<file path="src/rtl/cbfp_seq_ctrl_if.sv">
// Handshake bundle between the upstream butterfly, the CBFP sequencing controller and its datapath.
// CBFP_CTRL_FLUSH_EN adds the synchronous flush input.
interface cbfp_seq_ctrl_if #(
  parameter int BEAT_W    = 2,
  parameter int BLK_CNT_W = 8
);
  logic                 valid_in;
`ifdef CBFP_CTRL_FLUSH_EN
  logic                 flush;
`endif
  logic                 wr_en;
  logic                 wr_bank;
  logic [BEAT_W-1:0]    wr_beat;
  logic                 cal_clr;
  logic                 cal_en;
  logic                 cal_done;
  logic                 rd_en;
  logic                 rd_bank;
  logic [BEAT_W-1:0]    rd_beat;
  logic [BEAT_W-1:0]    cnt_sel;
  logic                 valid_out;
  logic                 busy;
  logic                 ovf_err;
  logic [BLK_CNT_W-1:0] blk_cnt;

  modport master (
`ifdef CBFP_CTRL_FLUSH_EN
    output flush,
`endif
    output valid_in,
    input  wr_en, wr_bank, wr_beat, cal_clr, cal_en, cal_done,
    input  rd_en, rd_bank, rd_beat, cnt_sel, valid_out, busy, ovf_err, blk_cnt
  );

  modport slave (
`ifdef CBFP_CTRL_FLUSH_EN
    input  flush,
`endif
    input  valid_in,
    output wr_en, wr_bank, wr_beat, cal_clr, cal_en, cal_done,
    output rd_en, rd_bank, rd_beat, cnt_sel, valid_out, busy, ovf_err, blk_cnt
  );
endinterface

</file>
<file path="src/rtl/cbfp_seq_ctrl.sv">
// CBFP sequencing controller: fills a two-bank block buffer, frames the zero count, drains through the shifter.
// Optional synchronous flush input is enabled by defining CBFP_CTRL_FLUSH_EN.
module cbfp_seq_ctrl #(
  parameter int BEATS     = 4,
  parameter int BEAT_W    = 2,
  parameter int CAL_LAT   = 2,
  parameter int BLK_CNT_W = 8
) (
  input  logic           clk,
  input  logic           rstn,
  cbfp_seq_ctrl_if.slave bus
);

  localparam int TMR_W = (CAL_LAT > 1) ? $clog2(CAL_LAT) : 1;
  localparam logic [BEAT_W-1:0] LAST_BEAT = BEAT_W'(BEATS - 1);
  localparam logic [TMR_W-1:0]  TMR_INIT  = TMR_W'(CAL_LAT - 1);

  typedef enum logic [1:0] {
    S_IDLE  = 2'd0,
    S_WAIT  = 2'd1,
    S_DRAIN = 2'd2
  } state_t;

  state_t               r_state;
  logic [TMR_W-1:0]     r_timer;
  logic                 r_wr_bank;
  logic [BEAT_W-1:0]    r_wr_beat;
  logic                 r_drop;
  logic [1:0]           r_pend;
  logic                 r_cal_done;
  logic                 r_ovf_err;
  logic                 r_rd_en;
  logic                 r_rd_bank;
  logic [BEAT_W-1:0]    r_rd_beat;
  logic [BLK_CNT_W-1:0] r_blk_cnt;

  logic       w_flush;
  logic       w_valid;
  logic       w_first;
  logic       w_last;
  logic       w_ovf;
  logic       w_drop;
  logic       w_set;
  logic       w_rd_last;
  logic [1:0] w_set_mask;
  logic [1:0] w_clr_mask;

`ifdef CBFP_CTRL_FLUSH_EN
  assign w_flush = bus.flush;
`else
  assign w_flush = 1'b0;
`endif

  // The overflow decision on beat 0 must already gate that beat, so drop is the register OR the live hit.
  assign w_valid    = bus.valid_in & ~w_flush;
  assign w_first    = (r_wr_beat == '0);
  assign w_last     = w_valid & (r_wr_beat == LAST_BEAT);
  assign w_ovf      = w_valid & w_first & r_pend[r_wr_bank];
  assign w_drop     = r_drop | w_ovf;
  assign w_set      = w_last & ~w_drop;
  assign w_rd_last  = (r_state == S_DRAIN) && (r_rd_beat == LAST_BEAT);
  assign w_set_mask = {w_set & r_wr_bank, w_set & ~r_wr_bank};
  assign w_clr_mask = {w_rd_last & r_rd_bank, w_rd_last & ~r_rd_bank};

  always_ff @(posedge clk or negedge rstn) begin
    if (!rstn) begin
      r_wr_bank  <= 1'b0;
      r_wr_beat  <= '0;
      r_drop     <= 1'b0;
      r_cal_done <= 1'b0;
      r_ovf_err  <= 1'b0;
    end else if (w_flush) begin
      r_wr_bank  <= 1'b0;
      r_wr_beat  <= '0;
      r_drop     <= 1'b0;
      r_cal_done <= 1'b0;
    end else begin
      r_cal_done <= w_set;
      if (w_ovf) r_ovf_err <= 1'b1;
      if (w_valid) begin
        r_wr_beat <= r_wr_beat + BEAT_W'(1);
        if (w_last) begin
          r_drop <= 1'b0;
          if (!w_drop) r_wr_bank <= ~r_wr_bank;
        end else if (w_ovf) begin
          r_drop <= 1'b1;
        end
      end
    end
  end

  // Set and clear always target different banks, because a pending bank refuses new blocks.
  always_ff @(posedge clk or negedge rstn) begin
    if (!rstn) r_pend <= 2'b00;
    else if (w_flush) r_pend <= 2'b00;
    else r_pend <= (r_pend | w_set_mask) & ~w_clr_mask;
  end

  always_ff @(posedge clk or negedge rstn) begin
    if (!rstn) begin
      r_state   <= S_IDLE;
      r_timer   <= '0;
      r_rd_en   <= 1'b0;
      r_rd_bank <= 1'b0;
      r_rd_beat <= '0;
      r_blk_cnt <= '0;
    end else if (w_flush) begin
      r_state   <= S_IDLE;
      r_timer   <= '0;
      r_rd_en   <= 1'b0;
      r_rd_bank <= 1'b0;
      r_rd_beat <= '0;
    end else begin
      case (r_state)
        S_IDLE: begin
          if (r_pend[r_rd_bank]) begin
            r_state <= S_WAIT;
            r_timer <= TMR_INIT;
          end
        end
        S_WAIT: begin
          if (r_timer == '0) begin
            r_state   <= S_DRAIN;
            r_rd_beat <= '0;
            r_rd_en   <= 1'b1;
          end else begin
            r_timer <= r_timer - TMR_W'(1);
          end
        end
        S_DRAIN: begin
          r_rd_beat <= r_rd_beat + BEAT_W'(1);
          if (w_rd_last) begin
            r_state   <= S_IDLE;
            r_rd_en   <= 1'b0;
            r_rd_bank <= ~r_rd_bank;
            r_blk_cnt <= r_blk_cnt + BLK_CNT_W'(1);
          end
        end
        default: r_state <= S_IDLE;
      endcase
    end
  end

  assign bus.wr_en     = w_valid & ~w_drop;
  assign bus.wr_bank   = r_wr_bank;
  assign bus.wr_beat   = r_wr_beat;
  assign bus.cal_en    = w_valid & ~w_drop;
  assign bus.cal_clr   = w_valid & ~w_drop & w_first;
  assign bus.cal_done  = r_cal_done;
  assign bus.rd_en     = r_rd_en;
  assign bus.rd_bank   = r_rd_bank;
  assign bus.rd_beat   = r_rd_beat;
  assign bus.cnt_sel   = r_rd_beat;
  assign bus.valid_out = r_rd_en;
  assign bus.busy      = (|r_pend) | (r_state != S_IDLE);
  assign bus.ovf_err   = r_ovf_err;
  assign bus.blk_cnt   = r_blk_cnt;

endmodule

</file>
<file path="src/flat_wrapper.sv">
// flat-port wrapper written by rule: the top's interface ports become plain ports
module cbfp_seq_ctrl_flat 
#(
  parameter int BEATS     = 4,
  parameter int BEAT_W    = 2,
  parameter int CAL_LAT   = 2,
  parameter int BLK_CNT_W = 8
)
  (clk, rstn, bus_valid_in, bus_wr_en, bus_wr_bank, bus_wr_beat, bus_cal_clr, bus_cal_en, bus_cal_done, bus_rd_en, bus_rd_bank, bus_rd_beat, bus_cnt_sel, bus_valid_out, bus_busy, bus_ovf_err, bus_blk_cnt);
  cbfp_seq_ctrl_if #(.BEAT_W(BEAT_W), .BLK_CNT_W(BLK_CNT_W)) bus_i ();
  input  logic clk;
  input  logic rstn;
  input wire logic [$bits(bus_i.valid_in)-1:0] bus_valid_in;
  output wire logic [$bits(bus_i.wr_en)-1:0] bus_wr_en;
  output wire logic [$bits(bus_i.wr_bank)-1:0] bus_wr_bank;
  output wire logic [$bits(bus_i.wr_beat)-1:0] bus_wr_beat;
  output wire logic [$bits(bus_i.cal_clr)-1:0] bus_cal_clr;
  output wire logic [$bits(bus_i.cal_en)-1:0] bus_cal_en;
  output wire logic [$bits(bus_i.cal_done)-1:0] bus_cal_done;
  output wire logic [$bits(bus_i.rd_en)-1:0] bus_rd_en;
  output wire logic [$bits(bus_i.rd_bank)-1:0] bus_rd_bank;
  output wire logic [$bits(bus_i.rd_beat)-1:0] bus_rd_beat;
  output wire logic [$bits(bus_i.cnt_sel)-1:0] bus_cnt_sel;
  output wire logic [$bits(bus_i.valid_out)-1:0] bus_valid_out;
  output wire logic [$bits(bus_i.busy)-1:0] bus_busy;
  output wire logic [$bits(bus_i.ovf_err)-1:0] bus_ovf_err;
  output wire logic [$bits(bus_i.blk_cnt)-1:0] bus_blk_cnt;
  assign bus_i.valid_in = bus_valid_in;
  assign bus_wr_en = bus_i.wr_en;
  assign bus_wr_bank = bus_i.wr_bank;
  assign bus_wr_beat = bus_i.wr_beat;
  assign bus_cal_clr = bus_i.cal_clr;
  assign bus_cal_en = bus_i.cal_en;
  assign bus_cal_done = bus_i.cal_done;
  assign bus_rd_en = bus_i.rd_en;
  assign bus_rd_bank = bus_i.rd_bank;
  assign bus_rd_beat = bus_i.rd_beat;
  assign bus_cnt_sel = bus_i.cnt_sel;
  assign bus_valid_out = bus_i.valid_out;
  assign bus_busy = bus_i.busy;
  assign bus_ovf_err = bus_i.ovf_err;
  assign bus_blk_cnt = bus_i.blk_cnt;
  cbfp_seq_ctrl #(.BEATS(BEATS), .BEAT_W(BEAT_W), .CAL_LAT(CAL_LAT), .BLK_CNT_W(BLK_CNT_W)) u_core (.clk(clk), .rstn(rstn), .bus(bus_i));
endmodule
</file>
<file path="config.mk">
export PLATFORM = asap7
export DESIGN_NAME = cbfp_seq_ctrl_flat
export DESIGN_NICKNAME = d
export VERILOG_FILES = /design/src/rtl/cbfp_seq_ctrl_if.sv /design/src/rtl/cbfp_seq_ctrl.sv /design/src/flat_wrapper.sv
export SDC_FILE = /design/constraint.sdc
export NUM_CORES = 1
export LEC_CHECK = 0
export BUFFER_PORTS_ARGS = -buffer_cell BUFx3_ASAP7_75t_R
export CAP_MARGIN = 15
export CORE_MARGIN = 3
export CORE_UTILIZATION = 40
export CORNER = TC
export DETAILED_ROUTE_END_ITERATION = 12
export PLACE_DENSITY = 0.61
export SLEW_MARGIN = 20
export SYNTH_ARGS = -nofsm -noshare
export SYNTH_HDL_FRONTEND = slang
export SYNTH_SLANG_ARGS = --single-unit
</file>
<file path="constraint.sdc">
# times in ps, capacitances in fF
create_clock -name clk -period 300 [get_ports clk]
set_input_delay 15 -clock clk [delete_from_list [all_inputs] [get_ports clk]]
set_output_delay 15 -clock clk [all_outputs]
set_load 5 [all_outputs]
</file>
==> flow_metrics.py, run 1 <==
metrics = {
    "run_status": {
        "status": "finished, final reports clean",
    },
    "placed_design": {
        "gp_congestion": 0.490,
        "io_buffers": 26,
        "hpwl_um": 263,
        "post_dp_cell_area_sq_um": 20.4,
        "dpl_worst_slack_ps": 45.4,
    },
    "final_layout": {
        "layout.nets": 161,
        "multiInputGateArea_sq_um": 5.83,
        "fill_cells": 211,
        "syn2layout_area_growth_pct": 28.0,
        "design_area_sq_um": 20.9,
        "ff_latch_area_sq_um": 8.72,
        "n_antenna_cell": 0,
        "drive_above_1_share_pct": 36.9,
    },
    "timing": {
        "skew_ps": 4.47,
        "finalSetupTns_ps": 0,
        "worst_pin_slew_ps": 98.5,
        "fin_crit_ps": 272,
        "final_max_slew_viol_count": 0,
        "post-route-period-util_pct": 90.5,
        "slew_headroom_pct": 69.2,
        "setup_viol": 0,
        "setup_ws_ps": 28.4,
        "max_freq_ghz": 3.68,
        "rsz0062_at_grt": "false",
        "hold_violations": 0,
    },
    "detailed_routing": {
        "drt-total-wl_um": 322,
        "drc_errors": 0,
        "route.m4.wl_um": 31,
        "m2_length_um": 116,
        "ant_nets": 0,
        "m3_length_um": 147,
        "vias": 1078,
        "drtPass1Iterations": 2,
        "drt_iter0_drc": 32,
        "drt-vias-per-instance": 5.36,
        "post_drt_wl_per_cell_um": 1.60,
    },
    "run": {
        "cap_violations": 0,
    },
    "setup_path": {
        "start_kind": "register",
        "path_class": "register to primary output",
        "ff2ff_path_depth": 4,
        "crit_required_ps": 285,
        "cp_max_fo": 3,
        "endpoint_kind": "primary output",
        "crit_arrival_ps": 257,
    },
    "logic_synthesis": {
        "synth_common_cells": "INVx1, DFFASRHQNx1, XNOR2x2",
        "synthCells": 107,
        "netlist.area_leader.share_pct": 53.3,
        "yosysWarnings": 1,
        "ys_seq_elements": 23,
        "synth.most_common_cell": "INVx1",
        "synth.distinct_cells": 27,
        "synth_ff_type": "DFFASRHQNx1",
        "synth_top_area_cell": "DFFASRHQNx1",
        "ys_seq_area_share_pct": 53.3,
        "avgSynthCellArea_sq_um": 0.153,
        "yosys-top-cells-area": "DFFASRHQNx1, XNOR2x2, INVx1",
        "syn_area_sq_um": 16.3,
        "ys_async_sr_fraction_pct": 100,
    },
    "floorplan": {
        "fp.dieW_um": 12.4,
        "row_count": 22,
        "core_area_sq_um": 37.5,
        "initial_utilization_pct": 43.6,
        "ios": 27,
        "die-area_sq_um": 154,
        "dieHeight_um": 12.4,
    },
    "power": {
        "p_int_mw": 0.216,
        "leakage_nw": 15.7,
        "p_sw_share_pct": 42.4,
        "p_comb_share_pct": 51.2,
        "power_mw": 0.375,
        "clockPowerShare_pct": 10.8,
        "netSwitchingPower_mw": 0.159,
        "sequentialPowerShare_pct": 38.1,
        "power_density_nw_per_um2": 17900,
        "peakVddDrop_v": 0.00517,
    },
    "grt": {
        "grt.overflow.total": 0,
        "grt_pass1_wl_um": 514,
        "grt_pass1_vias": 1006,
        "grt_max_degree": 24,
        "groute.usage.overall_pct": 2.66,
    },
    "clock_network": {
        "clock_latency_ps": 48,
        "cts-resized-gates": 0,
        "cts_buffers": 3,
        "cts_tree": "built",
        "clock-root-buffer": "BUFx2",
        "clkTransAtPathRegs_ps": 38,
        "cts-htree-levels": 1,
        "clock_path_buffers": 2,
        "numClockSinks": 23,
    },
    "hold_path": {
        "hp-class": "input pin to async pin",
    },
}
==> cell usage in the layout (no fill, tap or decap), types with 2 or more instances in the layout <==
cell,n
OA211x2,4
AND3x1,2
BUFx2,7
OA21x2,3
INVx1,24
BUFx3,28
AO21x1,4
AND2x2,5
OR4x1,4
OAI21x1,3
DFFASRHQNx1,23
TIEHIx1,23
OR3x1,2
XNOR2x2,8
NAND2x1,4
XNOR2x1,3
==> cell type report <==
type	instances	share of cell area (%)
Tap cell	44	6.13
Timing Repair Buffer	31	12.8
Tie cell	23	4.81
Sequential cell	23	41.7
Inverter	25	5.37
Clock buffer	4	1.39
Multi-Input combinational cell	51	27.9
==> worst paths after layout <==
| path | start | endpoint | slack [ps] |
|---|---|---|---|
| hold / removal | rstn | u_core.bus.blk_cnt[1] | 2 |
| min in group clk | bus_valid_in | u_core.bus.wr_beat[0] | 6 |
| hold reg to reg | u_core.bus.rd_bank | u_core.r_pend[0] | 63 |
| setup reg to reg | u_core.r_state[0] | u_core.bus.blk_cnt[7] | 40 |
| max in group asynchronous | rstn | u_core.r_drop | 270 |
| setup / recovery | u_core.bus.wr_beat[0] | bus_cal_en | 28 |
==> what timing repair did <==
action	CTS	global route
endpoints found under the hold margin	26	0
hold buffers	3	0
setup buffers	0	0
==> per-stage QoR <==
stage	hold slack (ps)	instances	utilization, %
final	1.97	201	55.7
after global routing	2.41	201	55.7
after CTS	3.06	201	55.7
after detailed placement	24.5	194	54.4
after global placement	24.4	194	54.4
after floorplan	-6.16	129	-
==> kinds of logic after synthesis <==
family          Yosys count  synth area share [%]
compound gates           17                  11.3
xor+xnor                 11                  11.1
buf+inv                  32                  10.7
flops                    23                  53.3
other cells               1                 0.268
simple gates             23                  13.3
==> metal layers <==
metal  track usage, %  vias to the layer above  share of wire [%]
M3               4.93                       46                 46
M5               1.57                        0                8.4
M6                  0                        0                  0
M2               5.08                      604                 36
M7                  0                        -                  0
M1                  -                      404                  -
M4               1.57                       24                9.6
==> critical path, cell delays in order (launching register included) <==
cell	delay [ps]
DFFASRHQNx1	74
AND3x1	25
OA211x2	40
NOR2x1	19
AND2x2	26
BUFx3	23
==> state kept, by name (all words and copies together), names as in the netlist, 2 cells and up <==
register            cells
u_core.r_pend           2
u_core.bus.blk_cnt      8
u_core.r_state          2
u_core.bus.cnt_sel      2
u_core.bus.wr_beat      2
==> power by group through the flow <==
stage | combinational [mW] | sequential, mW | clock (mW)
after floorplan | 0.146 | 0.145 | 0
after global placement | 0.192 | 0.145 | 0
after detailed placement | 0.194 | 0.146 | 0
after CTS | 0.195 | 0.143 | 0.0411
after global routing | 0.203 | 0.146 | 0.0439
final | 0.192 | 0.143 | 0.0403
Note: power is estimated with default switching activity, not from simulation.
==> run 2: changes to the inputs <==
--- a/config.mk
+++ b/config.mk
@@ -8,10 +8,10 @@
 export BUFFER_PORTS_ARGS = -buffer_cell BUFx3_ASAP7_75t_R
 export CAP_MARGIN = 15
 export CORE_MARGIN = 3
-export CORE_UTILIZATION = 40
+export CORE_UTILIZATION = 25
 export CORNER = TC
 export DETAILED_ROUTE_END_ITERATION = 12
-export PLACE_DENSITY = 0.61
+export PLACE_DENSITY = 0.43
 export SLEW_MARGIN = 20
 export SYNTH_ARGS = -nofsm -noshare
 export SYNTH_HDL_FRONTEND = slang
==> flow_metrics.py, run 2 (synthesized netlist as in run 1, its figures left out) <==
metrics = {
    "power": {
        "power_density_nw_per_um2": 17600,
        "p_comb_share_pct": 50.9,
        "clockPowerShare_pct": 11.2,
        "p_int_mw": 0.216,
        "peakVddDrop_v": 0.00235,
        "p_sw_share_pct": 42.7,
        "leakage_nw": 15.7,
        "netSwitchingPower_mw": 0.160,
        "sequentialPowerShare_pct": 37.9,
    },
    "floorplan": {
        "dieHeight_um": 14.1,
        "row_count": 29,
        "core_area_sq_um": 63.0,
        "ios": 27,
        "fp.dieW_um": 14.1,
        "die-area_sq_um": 198,
        "initial_utilization_pct": 25.9,
    },
    "timing": {
        "rsz0062_at_grt": "false",
        "max_freq_ghz": 3.65,
        "post-route-period-util_pct": 91.4,
        "finalSetupTns_ps": 0,
        "hold_violations": 0,
        "fin_crit_ps": 274,
        "hold_ws_ps": 1.65,
        "slew_headroom_pct": 66.7,
        "final_max_slew_viol_count": 0,
        "skew_ps": 4.65,
        "worst_pin_slew_ps": 107,
        "setup_viol": 0,
    },
    "run": {
        "cap_violations": 0,
    },
    "final_layout": {
        "largest_register_ffs": 8,
        "drive_above_1_share_pct": 36.9,
        "final_common_cell": "BUFx3",
        "n_antenna_cell": 0,
        "fin_util_pct": 33.9,
        "syn2layout_area_growth_pct": 30.5,
        "layout.nets": 161,
        "mostFrequentLayoutCells": "BUFx3, INVx1, DFFASRHQNx1, TIEHIx1, XNOR2x2",
    },
    "detailed_routing": {
        "route.m4.wl_um": 24,
        "drc_errors": 0,
        "drt-vias-per-instance": 4.88,
        "post_drt_wl_per_cell_um": 1.59,
        "ant_nets": 0,
        "drt_iter0_drc": 57,
        "drt-total-wl_um": 341,
        "vias": 1050,
        "m3_length_um": 176,
        "drtPass1Iterations": 2,
        "m2_length_um": 114,
    },
    "clock_network": {
        "clkTransAtPathRegs_ps": 41,
        "clock_latency_ps": 50,
        "cts_buffers": 3,
        "numClockSinks": 23,
        "cts_tree": "built",
        "cts_setup_buffers": 0,
        "clock-root-buffer": "BUFx2",
        "cts-htree-levels": 1,
        "clock_path_buffers": 2,
    },
    "setup_path": {
        "endpoint_kind": "primary output",
        "slowest_stage": "DFFASRHQNx1",
        "start_kind": "register",
        "crit_required_ps": 285,
        "cp_max_fo": 3,
        "crit_arrival_ps": 259,
        "slowest_delay_ps": 75,
        "crit_family": "flip-flops",
        "path_class": "register to primary output",
        "crit_chain": "AND3x1 > OA211x2 > NOR2x1 > AND2x2 > BUFx3",
        "worst-path-buf-inv": 1,
    },
    "hold_path": {
        "hp-class": "input pin to async pin",
    },
    "grt": {
        "grt.overflow.total": 0,
        "groute.usage.overall_pct": 2.16,
        "grt_pass1_vias": 1004,
        "grt_max_degree": 24,
        "grt_pass1_wl_um": 532,
    },
    "run_status": {
        "status": "finished, final reports clean",
    },
    "placed_design": {
        "hpwl_um": 278,
        "io_buffers": 26,
        "gp_congestion": 0.496,
    },
}
## run 2: cell counts in the layout (fill, tap and decap cells not counted)
Identical to the previous run, type by type.
## run 2: area by class of cell
type,instances,area (sq um)
Tap cell,58,1.69
Inverter,25,1.12
Sequential cell,23,8.72
Fill cell,314,41.7
Tie cell,23,1.01
Timing Repair Buffer,31,2.67
Multi-Input combinational cell,51,5.83
Clock buffer,4,0.292
## run 2: power groups by stage
stage               Sequential [mW]  Combinational [mW]  Clock (mW)
CTS                           0.143               0.196      0.0436
global placement              0.146               0.194           0
detailed placement            0.146               0.195           0
finish                        0.143               0.191      0.0421
global route                  0.145               0.202      0.0454
floorplan                     0.145               0.146           0
## run 2: through the flow
stage               worst slack [ps]  power [mW]  cell area [sq um]  instances
CTS                             23.5       0.382               21.3        215
detailed placement              45.9       0.341               20.8        208
global placement                48.6       0.339               20.8        208
finish                          25.7       0.376               21.3        215
global route                    13.2       0.393               21.3        215
floorplan                       60.0       0.291               17.3        129
## run 2: tightest hold or removal path, cell delays in order
cell and delay [ps]:
BUFx2 13, BUFx3 14, BUFx2 50
## run 2: final timing paths
kind / slack [ps] / to / from / depth (start not counted)
worst max-delay path: 26 / bus_wr_en / u_core.bus.wr_beat[1] / 5
worst min-delay path: 2 / u_core.bus.blk_cnt[7] / rstn / 3
worst max register to register: 40 / u_core.bus.blk_cnt[7] / u_core.r_state[0] / 4
worst min register to register: 64 / u_core.r_pend[0] / u_core.bus.rd_bank / 1
max in group asynchronous: 268 / u_core.r_pend[1] / rstn / 3
min in group clk: 5 / u_core.bus.wr_beat[0] / bus_valid_in / 3
## run 2: what timing repair did
| action | in CTS | in global routing |
|---|---|---|
| hold buffers | 3 | 0 |
| gates resized for setup | 0 | 0 |
| endpoints found under the hold margin | 26 | 0 |
| setup endpoints to repair | 0 | 0 |
## run 2: per-layer routing
| layer | share of wire (%) | up-vias | track usage, % |
|---|---|---|---|
| M4 | 7.0 | 27 | 1.00 |
| M2 | 33 | 574 | 3.93 |
| M5 | 7.3 | 0 | 1.08 |
| M3 | 52 | 45 | 4.50 |
| M1 | - | 404 | - |
| M7 | 0 | - | 0 |
| M6 | 0 | 0 | 0 |
==> run 3: changes to the inputs <==
--- a/config.mk
+++ b/config.mk
@@ -10,8 +10,11 @@
 export CORE_MARGIN = 3
 export CORE_UTILIZATION = 25
 export CORNER = TC
+export CTS_CLUSTER_SIZE = 10
 export DETAILED_ROUTE_END_ITERATION = 12
 export PLACE_DENSITY = 0.43
+export RECOVER_POWER = 100
+export SKIP_CTS_REPAIR_TIMING = 1
 export SLEW_MARGIN = 20
 export SYNTH_ARGS = -nofsm -noshare
 export SYNTH_HDL_FRONTEND = slang
==> flow_metrics.py, run 3 (synthesized netlist as in run 1, its figures left out) <==
metrics = {
    "clock_network": {
        "cts_tree": "built",
        "clock-root-buffer": "BUFx2",
        "cts-htree-levels": 1,
        "numClockSinks": 23,
        "cts_buffers": 3,
        "clock_path_buffers": 2,
        "clkTransAtPathRegs_ps": 41,
        "clock_latency_ps": 49,
    },
    "final_layout": {
        "syn2layout_area_growth_pct": 28.2,
        "n_antenna_cell": 0,
        "final_cell_count_no_fill": 215,
        "largest_register_ffs": 8,
        "fill_cells": 324,
        "layout.nets": 161,
        "drive_above_1_share_pct": 36.9,
        "ff_latch_area_sq_um": 8.72,
        "mostFrequentLayoutCells": "BUFx2, INVx1, DFFASRHQNx1, TIEHIx1, XNOR2x2",
        "multiInputGateArea_sq_um": 5.83,
        "design_area_sq_um": 21.0,
        "final_common_cell": "BUFx2",
    },
    "power": {
        "p_comb_share_pct": 49.5,
        "clockPowerShare_pct": 11.5,
        "p_sw_share_pct": 43.6,
        "peakVddDrop_v": 0.00232,
        "netSwitchingPower_mw": 0.159,
        "sequentialPowerShare_pct": 39.0,
        "power_density_nw_per_um2": 17400,
        "p_int_mw": 0.206,
        "leakage_nw": 14.3,
    },
    "setup_path": {
        "worstReg2RegEnd": "u_core.bus.blk_cnt[7]",
        "critical_path.startpoint": "u_core.bus.wr_beat[1]",
        "path_class": "register to primary output",
        "r2r-start": "u_core.r_state[0]",
        "crit_required_ps": 285,
        "start_kind": "register",
        "r2r_slack_ps": 40,
        "ff2ff_path_depth": 4,
        "cp_max_fo": 3,
        "endpoint_kind": "primary output",
        "crit_arrival_ps": 262,
    },
    "floorplan": {
        "dieHeight_um": 14.1,
        "core_area_sq_um": 63.0,
        "ios": 27,
        "fp.dieW_um": 14.1,
        "die-area_sq_um": 198,
        "row_count": 29,
        "initial_utilization_pct": 25.9,
    },
    "grt": {
        "grt_pass1_wl_um": 530,
        "groute.usage.overall_pct": 2.16,
        "grt_max_degree": 24,
        "grt_pass1_vias": 991,
        "grt.overflow.total": 0,
    },
    "placed_design": {
        "dp.cells": 208,
        "hpwl_um": 278,
        "post_dp_cell_area_sq_um": 20.8,
        "io_buffers": 26,
        "gp_congestion": 0.496,
    },
    "timing": {
        "final_max_slew_viol_count": 0,
        "worst_pin_slew_ps": 104,
        "hold_ws_ps": 3.20,
        "skew_ps": 4.31,
        "post-route-period-util_pct": 92.3,
        "slew_headroom_pct": 67.4,
        "rsz0062_at_grt": "false",
        "fin_crit_ps": 277,
        "hold_violations": 0,
        "finalSetupTns_ps": 0,
        "setup_viol": 0,
        "max_freq_ghz": 3.61,
    },
    "detailed_routing": {
        "drt-vias-per-instance": 4.90,
        "ant_nets": 0,
        "drtPass1Iterations": 2,
        "post_drt_wl_per_cell_um": 1.59,
        "vias": 1053,
        "drt_iter0_drc": 53,
        "drt-total-wl_um": 341,
        "drc_errors": 0,
    },
    "run_status": {
        "status": "finished, final reports clean",
    },
    "hold_path": {
        "hp-class": "input pin to async pin",
    },
    "run": {
        "cap_violations": 0,
    },
}
run 3: per-layer routing:
metal	wire [um]	GRT usage (%)	vias up
M5	24	1.16	0
M4	22	0.982	27
M1	-	-	404
M3	176	4.44	45
M7	0	0	-
M2	118	3.93	577
M6	0	0	0
run 3: critical path, cell delays in order, from the launching register on:
cell and delay (ps):
DFFASRHQNx1 75, AND3x1 25, OA211x2 41, NOR2x1 19, AND2x2 25, BUFx2 27
run 3: metrics by stage:
step | total power [mW] | worst slack, ps | utilization, %
after CTS | 0.382 | 23.5 | 33.5
after detailed placement | 0.341 | 45.9 | 33.0
after global placement | 0.339 | 48.6 | 33.0
after global routing | 0.382 | 9.35 | 33.3
after floorplan | 0.291 | 60.0 | -
final | 0.365 | 23.1 | 33.3
run 3: worst max-delay path by stage:
stage / end
6_report: bus_wr_en
5_1_grt: bus_wr_en
4_1_cts: bus_wr_en
3_5_place_dp: u_core.bus.blk_cnt[7]
3_3_place_gp: u_core.bus.blk_cnt[7]
2_1_floorplan: u_core.bus.blk_cnt[3]
run 3: area by class of cell:
| class | count | share of cell area [%] |
|---|---|---|
| timing repair buffer | 31 | 10.9 |
| tap | 58 | 8.07 |
| sequential | 23 | 41.6 |
| multi-input combinational | 51 | 27.8 |
| inverter | 25 | 5.36 |
| tie | 23 | 4.80 |
| clock buffer | 4 | 1.39 |
run 3: power by group through the flow:
stage,combinational (mW),clock [mW],sequential [mW]
floorplan,0.146,0,0.145
global placement,0.194,0,0.146
detailed placement,0.195,0,0.146
CTS,0.195,0.0436,0.143
global route,0.192,0.0454,0.145
finish,0.181,0.0419,0.142
